$ cat src/rtl/decode_issue.sv
// decode_issue: RV32 decode/issue stage for a small ALU subset (add/sub/and/or
// and their immediate forms). It has a 32x32 register file with write-back
// bypass and a single registered issue bundle with a valid/ready handshake.
//
// Ports
//   clk, rst_n                 clock, asynchronous active-low reset
//   instr_valid/instr_ready    upstream handshake (instr_ready is combinational)
//   instr                      RV32 instruction word
//   wb_en, wb_rd, wb_data      register write-back port (x0 writes ignored)
//   issue_valid/issue_ready    downstream handshake towards the ALU
//   operand_a, operand_b       ALU operands (operand_b = rs2 or I-immediate)
//   function_3, function_7     ALU function code and modifier
//   issue_rd, issue_rd_we      destination index and write enable
//   illegal                    one-cycle pulse for an accepted undecodable word
module decode_issue (
    input  logic        clk,
    input  logic        rst_n,
    input  logic        instr_valid,
    output logic        instr_ready,
    input  logic [31:0] instr,
    input  logic        wb_en,
    input  logic [4:0]  wb_rd,
    input  logic [31:0] wb_data,
    output logic        issue_valid,
    input  logic        issue_ready,
    output logic [31:0] operand_a,
    output logic [31:0] operand_b,
    output logic [2:0]  function_3,
    output logic [6:0]  function_7,
    output logic [4:0]  issue_rd,
    output logic        issue_rd_we,
    output logic        illegal
);

    localparam int unsigned XLEN   = 32;
    localparam int unsigned REG_AW = 5;
    localparam int unsigned NREGS  = 32;

    localparam logic [6:0] OP_R    = 7'b0110011;
    localparam logic [6:0] OP_I    = 7'b0010011;
    localparam logic [6:0] F7_BASE = 7'b0000000;
    localparam logic [6:0] F7_ALT  = 7'b0100000;
    localparam logic [2:0] F3_ADD  = 3'b000;
    localparam logic [2:0] F3_AND  = 3'b111;
    localparam logic [2:0] F3_OR   = 3'b110;

    // Instruction fields
    logic [6:0]        opcode;
    logic [REG_AW-1:0] rd;
    logic [2:0]        f3;
    logic [REG_AW-1:0] rs1;
    logic [REG_AW-1:0] rs2;
    logic [6:0]        f7;

    assign opcode = instr[6:0];
    assign rd     = instr[11:7];
    assign f3     = instr[14:12];
    assign rs1    = instr[19:15];
    assign rs2    = instr[24:20];
    assign f7     = instr[31:25];

    // Register file; entry 0 is never written and therefore stays zero
    logic [XLEN-1:0] regs [NREGS];

    logic            wb_write;
    assign wb_write = wb_en && (wb_rd != '0);

    always_ff @(posedge clk or negedge rst_n) begin
        if (!rst_n) begin
            for (int i = 0; i < NREGS; i++) begin
                regs[i] <= '0;
            end
        end else if (wb_write) begin
            regs[wb_rd] <= wb_data;
        end
    end

    // Decode legality and operand selection for the word at the input
    logic            is_r;
    logic            is_i;
    logic            legal;
    logic [XLEN-1:0] rs1_val;
    logic [XLEN-1:0] rs2_val;
    logic [XLEN-1:0] imm_i;
    logic [XLEN-1:0] op_b_nxt;
    logic [6:0]      f7_nxt;

    always_comb begin
        is_r  = 1'b0;
        is_i  = 1'b0;
        legal = 1'b0;
        unique case (opcode)
            OP_R: begin
                is_r  = 1'b1;
                legal = ((f3 == F3_ADD) && ((f7 == F7_BASE) || (f7 == F7_ALT))) ||
                        (((f3 == F3_AND) || (f3 == F3_OR)) && (f7 == F7_BASE));
            end
            OP_I: begin
                is_i  = 1'b1;
                legal = (f3 == F3_ADD) || (f3 == F3_AND) || (f3 == F3_OR);
            end
            default: begin
                legal = 1'b0;
            end
        endcase
    end

    // A write-back landing in the same cycle is forwarded, since the array
    // only sees it on the next edge
    always_comb begin
        rs1_val = '0;
        rs2_val = '0;
        if (rs1 != '0) begin
            rs1_val = (wb_write && (wb_rd == rs1)) ? wb_data : regs[rs1];
        end
        if (rs2 != '0) begin
            rs2_val = (wb_write && (wb_rd == rs2)) ? wb_data : regs[rs2];
        end
    end

    assign imm_i    = {{(XLEN - 12){instr[31]}}, instr[31:20]};
    assign op_b_nxt = is_i ? imm_i : rs2_val;
    assign f7_nxt   = is_r ? f7 : F7_BASE;

    // Single output register: accept when empty or being drained this cycle
    logic accept;
    assign instr_ready = !issue_valid || issue_ready;
    assign accept      = instr_valid && instr_ready;

    // Issue bundle register; fields only change on a legal accept
    always_ff @(posedge clk or negedge rst_n) begin
        if (!rst_n) begin
            issue_valid <= 1'b0;
            illegal     <= 1'b0;
            operand_a   <= '0;
            operand_b   <= '0;
            function_3  <= '0;
            function_7  <= '0;
            issue_rd    <= '0;
            issue_rd_we <= 1'b0;
        end else begin
            illegal <= accept && !legal;
            if (accept) begin
                issue_valid <= legal;
                if (legal) begin
                    operand_a   <= rs1_val;
                    operand_b   <= op_b_nxt;
                    function_3  <= f3;
                    function_7  <= f7_nxt;
                    issue_rd    <= rd;
                    issue_rd_we <= (rd != '0);
                end
            end else if (issue_ready) begin
                issue_valid <= 1'b0;
            end
        end
    end

endmodule

$ cat config.mk
export PLATFORM = asap7
export DESIGN_NAME = decode_issue
export DESIGN_NICKNAME = d
export VERILOG_FILES = /design/src/rtl/decode_issue.sv
export SDC_FILE = /design/constraint.sdc
export NUM_CORES = 2
export LEC_CHECK = 0
export BUFFER_PORTS_ARGS = -buffer_cell BUFx2_ASAP7_75t_R
export CORE_UTILIZATION = 44
export CORNER = BC
export DETAILED_ROUTE_END_ITERATION = 6
export PLACE_DENSITY = 0.63
export SYNTH_ARGS = -nofsm -noshare
export SYNTH_HDL_FRONTEND = slang
export SYNTH_SLANG_ARGS = --single-unit
$ cat constraint.sdc
# times in ps, capacitances in fF
create_clock -name clk -period 341 [get_ports clk]
set_clock_uncertainty 15 [all_clocks]
set_input_delay 51.15 -clock clk [delete_from_list [all_inputs] [get_ports clk]]
set_output_delay 51.15 -clock clk [all_outputs]
set_load 2 [all_outputs]
== Yosys cells after proc, flatten, opt, wreduce, memory -nomap -nowiden ==
Cells that the tools add are included.
Storage, ports and cells
  logic and storage cells: 98
  bits of input ports: 74
  register bits after elaboration: 1106
Operators by class
  bitwise logic cells: 3
  $lt $le $gt $ge: 4
  eq/ne operators: 7
  reductions and logical operators: 24
  multiplexer cells: 20
Operators with widths (number)
  bitwise mux 1024 bit: 1
  binary-select mux 32 bit (select 5 bit): 2
  2-to-1 mux 32 bit: 10
  demux 32 bit (select 5 bit): 1
  nonzero test 5 bit: 4
  greater-or-equal comparator 6 bit, second input constant: 3
  inverter 5 -> 6 bit: 3
  equality test 7 x 6 -> 1 bit, second input constant: 2
  equality test 5 bit: 2
  logical AND 1 bit: 8
  equality test 7 x 5 -> 1 bit, second input constant: 1
  logical NOT 7 bit: 1
  2-to-1 mux 7 bit: 1
  equality test 3 bit, second input constant: 2
  logical OR 1 bit: 6
  less-than comparator 6 x 1 -> 1 bit, second input constant: 1
  2-to-1 mux 1 bit: 4
  logical NOT 3 bit: 1
  logical NOT 1 bit: 2
  one-hot mux 1 bit (2 select lines): 1
  AND reduction 2 bit: 1
  nonzero test 2 bit: 1

== Logic depth before layout (Yosys ltp) ==
  depth after elaboration: 7
  depth in mapped cells: 11
  depth with buffers taken out: 7

== Worst setup path before layout ==
Ideal clock, no wire load.
  path kind: in2reg
  start point: in instr[0]
  end point: reg issue_rd[0]
  setup slack: 81.4 ps
  arrival: 229.9 ps
  stages on the path: 8
  library setup time: 14.7 ps
  path buffers: 3
  path through: NAND2x1 > OR5x1 > OR5x1 > BUFx2 > BUFx2 > BUFx2 > NAND2x1 > OA21x2
On the way
  longest elaborated chain between the ends: 3
Ends and longest elaborated chain
  start: declaration: RTL line 20  | input logic [31:0] instr,
  equality test 7 x 5 -> 1 bit or equality test 7 x 6 -> 1 bit (tied branches): RTL line 92  | unique case (opcode)
  one-hot mux 1 bit (2 select lines) *: RTL line 92
  AND reduction 2 bit (no line) *
  end signal: assignment: RTL line 150  | issue_rd <= rd;
  end: declaration: RTL line 30  | output logic [4:0] issue_rd,
Every way passes the cells marked *; elsewhere a longest branch is shown, timed or not.
A chain may end at the register's enable or synchronous reset.

== Worst setup path in the final report ==
  start point: reg issue_valid
  end point: reg operand_b[5]
On the way
  longest elaborated chain between the ends: 4
Ends and longest elaborated chain
  start: declaration: RTL line 24  | output logic issue_valid,
  start signal: assignment: RTL line 144  | issue_valid <= legal;
  logical NOT 1 bit: RTL line 127  | assign instr_ready = !issue_valid || issue_ready;
  logical OR 1 bit: RTL line 127
  logical AND 1 bit: RTL line 128  | assign accept = instr_valid && instr_ready;
  AND reduction 2 bit (no line)
  end signal: assignment: RTL line 147  | operand_b <= op_b_nxt;
  end: declaration: RTL line 27  | output logic [31:0] operand_b,
No other way between the ends.

==> flow_summary.json <==
{
  "hold_violations": 0,
  "clock.fmax_mhz": 3346,
  "postRouteAntennaNets": 0,
  "synth-seq-cells": 1074,
  "coreArea_um2": 2187,
  "status": "completed",
  "arrival_ps": 351,
  "area_growth_pct": 10.59,
  "critPathKind": "reg2reg",
  "p_leak_uw": 0.5615,
  "syn_inst": 7411,
  "finalMaxSlewViolations": 0,
  "min_period_ps": 298.9,
  "cp_cell_sequence": "OR2x2 > NAND2x1 > OR5x2 > BUFx6f > BUFx3 > AOI21x1 > BUFx2 > AOI22x1",
  "htreeDepth": 2,
  "final_design_area_no_fill_um2": 1070,
  "max_stage_delay_ps": 45,
  "die_h_um": 48.89,
  "diodes": 0,
  "floorplan.die_area_um2": 2390,
  "timing.hold.ws_ps": 13.69,
  "hold_path_end": "regs[943]",
  "fin_crit_sh": 0.8764,
  "whs_path_depth": 4,
  "cts_buffer_depth": 3,
  "grt_pass1_vias": 64760,
  "cts_resized": 0,
  "r2r_slack_ps": 42,
  "nNetsFinal": 8554,
  "cts_tree": "built",
  "multiInputGateArea_um2": 477.3,
  "rsz0062_at_grt": "false",
  "drt-total-wl_um": 32720,
  "end_kind": "register",
  "tightest_slew_ps": 199.3,
  "drive_above_1_share": 0.2329,
  "dpl.hpwl_um": 21190,
  "drt_iter0_drc": 2574,
  "hold_start": "wb_data[15]",
  "synth_area_per_cell_um2": 0.1305,
  "maxCapViolCount": 0,
  "track_usage": 0.1581,
  "worst_hold_path_type": "in2reg",
  "m2Wirelength_um": 10790,
  "cts_buffers": 58,
  "start_util": 0.4424,
  "routedWlPerCell_um": 3.652,
  "timing.rr.end": "operand_b[5]",
  "detailroute.wirelength.m3_um": 15430,
  "seqCellArea_um2": 407.1,
  "clk_pin_slew_ps": 18,
  "crit_family": "buffers and inverters",
  "p_total_uw": 16150,
  "routed_via_density": 8.836,
  "drc": 0,
  "r2r-start": "issue_valid",
  "gp_congestion": 0.6193,
  "dr.pass1.iters": 6,
  "yosysWarningCount": 1,
  "fp.dieW_um": 48.89,
  "cp_num_buf_inv": 3,
  "power_density_nw_per_um2": 15100,
  "tns_ps": 0,
  "root_buffer": "BUFx16f",
  "fillerInstances": 11120,
  "cp-start-kind": "register",
  "r2r_cells": 8,
  "ys_seq_area_frac": 0.4209,
  "required_ps": 394,
  "slowest_stage": "DFFASRHQNx1",
  "grt_pass1_wl_um": 45010,
  "relSlewSlack": 0.3772,
  "grt_overflow": 0,
  "finalSetupViolCount": 0,
  "portBuffers": 156,
  "wl_m4_um": 5705,
  "cts.sinks": 1074,
  "rows": 173,
  "grt_max_degree": 74,
  "vias": 79170,
  "dpl_cell_area_um2": 1029,
  "worstPathMaxFanout": 36,
  "synthDistinctLibCells": 39,
  "vdd_drop_max_mv": 7.501,
  "clk_latency_ps": 83,
  "netlist_area_um2": 967.4,
  "ios": 157
}
==> repair_timing <==
item                                   4_1_cts  5_1_grt
setup buffers                                0        0
endpoints found under the hold margin      612        0
hold buffers                               118        0
==> routing by layer <==
| layer | share of wire | global-route usage |
|---|---|---|
| M3 | 0.47 | 0.3151 |
| M7 | 0.00098 | 0.001292 |
| M6 | 0.00024 | 0.00005139 |
| M4 | 0.17 | 0.06160 |
| M5 | 0.023 | 0.02304 |
| M2 | 0.33 | 0.3767 |
==> cell usage in the layout (no fill, tap or decap), drive strengths merged, types with 22 or more instances in the layout <==
cell type,Yosys,routed
OA211,880,880
OR2,30,30
AND4,25,25
OA21,97,97
AOI21,26,26
OA22,28,28
AO221,39,39
AO22,39,39
AND2,114,114
TIEHI,1,1074
AND3,55,55
AO21,1183,1183
BUF,717,735
AO32,22,22
NAND2,901,901
DFFASRHQN,1074,1074
AOI22,27,27
OAI21,50,50
OA33,24,24
OR3,234,234
OR4,83,83
NOR2,1041,1041
INV,675,698
==> tightest hold or removal path: stages <==
cell and delay [ps]:
BUFx2 11, BUFx2 20, BUFx2 21, AO21x1 16
==> area by class of cell <==
class                      instances  share of cell area
clock inverter                    25            0.002617
tie                             1074             0.04391
clock buffer                      82             0.02726
sequential                      1074              0.3806
inverter                         675             0.02779
multi-input combinational       4944              0.4462
tap                              433             0.01180
timing repair buffer             653             0.05992
==> sequential cells by signal, indices dropped and copies added, names as in the netlist <==
register / count
function_7: 7
function_3: 3
regs: 992
operand_a: 32
issue_valid: 1
illegal: 1
operand_b: 32
issue_rd_we: 1
issue_rd: 5
==> power breakdown <==
part / internal (µW) / leakage [µW] / switching [µW]
clock: 2610 / 0.0317 / 1830
sequential: 5740 / 0.129 / 1210
combinational: 2580 / 0.401 / 2180
total: 10900 / 0.562 / 5220
==> worst max-delay path by stage <==
stage,from,end,cells past startpoint
CTS,issue_valid,operand_b[5],8
global route,issue_valid,operand_b[5],8
finish,issue_valid,operand_b[5],8
global placement,instr[0],operand_b[5],8
detailed placement,instr[0],operand_b[5],8
floorplan,instr[0],issue_rd[0],8
==> cells in the mapped netlist <==
library cell | count | area (µm²)
AND2x2 | 113 | 9.885
AND2x4 | 1 | 0.1458
AND3x1 | 55 | 4.811
AND4x1 | 25 | 2.552
AND5x1 | 4 | 0.4666
AO21x1 | 1182 | 103.4
AO21x2 | 1 | 0.1021
AO221x1 | 39 | 5.686
AO22x1 | 39 | 5.118
AO31x2 | 9 | 2.100
AO32x1 | 22 | 2.566
AO33x2 | 6 | 0.8748
AOI211x1 | 10 | 1.750
AOI21x1 | 26 | 3.033
AOI22x1 | 27 | 3.937
BUFx2 | 642 | 46.80
BUFx3 | 59 | 5.161
BUFx4f | 8 | 0.9331
BUFx6f | 8 | 1.166
DFFASRHQNx1 | 1074 | 407.1
INVx1 | 671 | 29.35
INVx2 | 4 | 0.2333
NAND2x1 | 900 | 78.73
NAND2x2 | 1 | 0.1458
NOR2x1 | 1040 | 90.98
NOR2x2 | 1 | 0.1458
OA211x2 | 880 | 102.6
OA21x2 | 97 | 9.900
OA222x2 | 2 | 0.3499
OA22x2 | 28 | 4.082
OA33x2 | 24 | 3.499
OAI21x1 | 50 | 5.832
OAI22x1 | 2 | 0.2916
OR2x2 | 30 | 2.624
OR3x1 | 234 | 20.47
OR4x1 | 83 | 8.471
OR5x1 | 3 | 0.3499
TIEHIx1 | 1 | 0.04374
XNOR2x2 | 10 | 1.604
==> metrics by stage <==
| stage | util | setup slack, ps | cells |
|---|---|---|---|
| global placement | 0.4707 | 15.78 | 8735 |
| finish | 0.4892 | 42.15 | 8960 |
| global route | 0.4892 | 32.24 | 8960 |
| floorplan | - | 81.44 | 8484 |
| CTS | 0.4892 | 47.35 | 8960 |
| detailed placement | 0.4707 | 15.44 | 8735 |
==> kinds of logic after synthesis <==
logic type | Yosys count | synth area share
buffers and inverters | 1392 | 0.08647
and+or+nand+nor | 2490 | 0.2272
AOI/OAI and AO/OA | 2444 | 0.2638
xor gates and xnor gates | 10 | 0.001658
other | 1 | 0.00004522
DFF | 1074 | 0.4209
(Power assumes the default switching activity.)
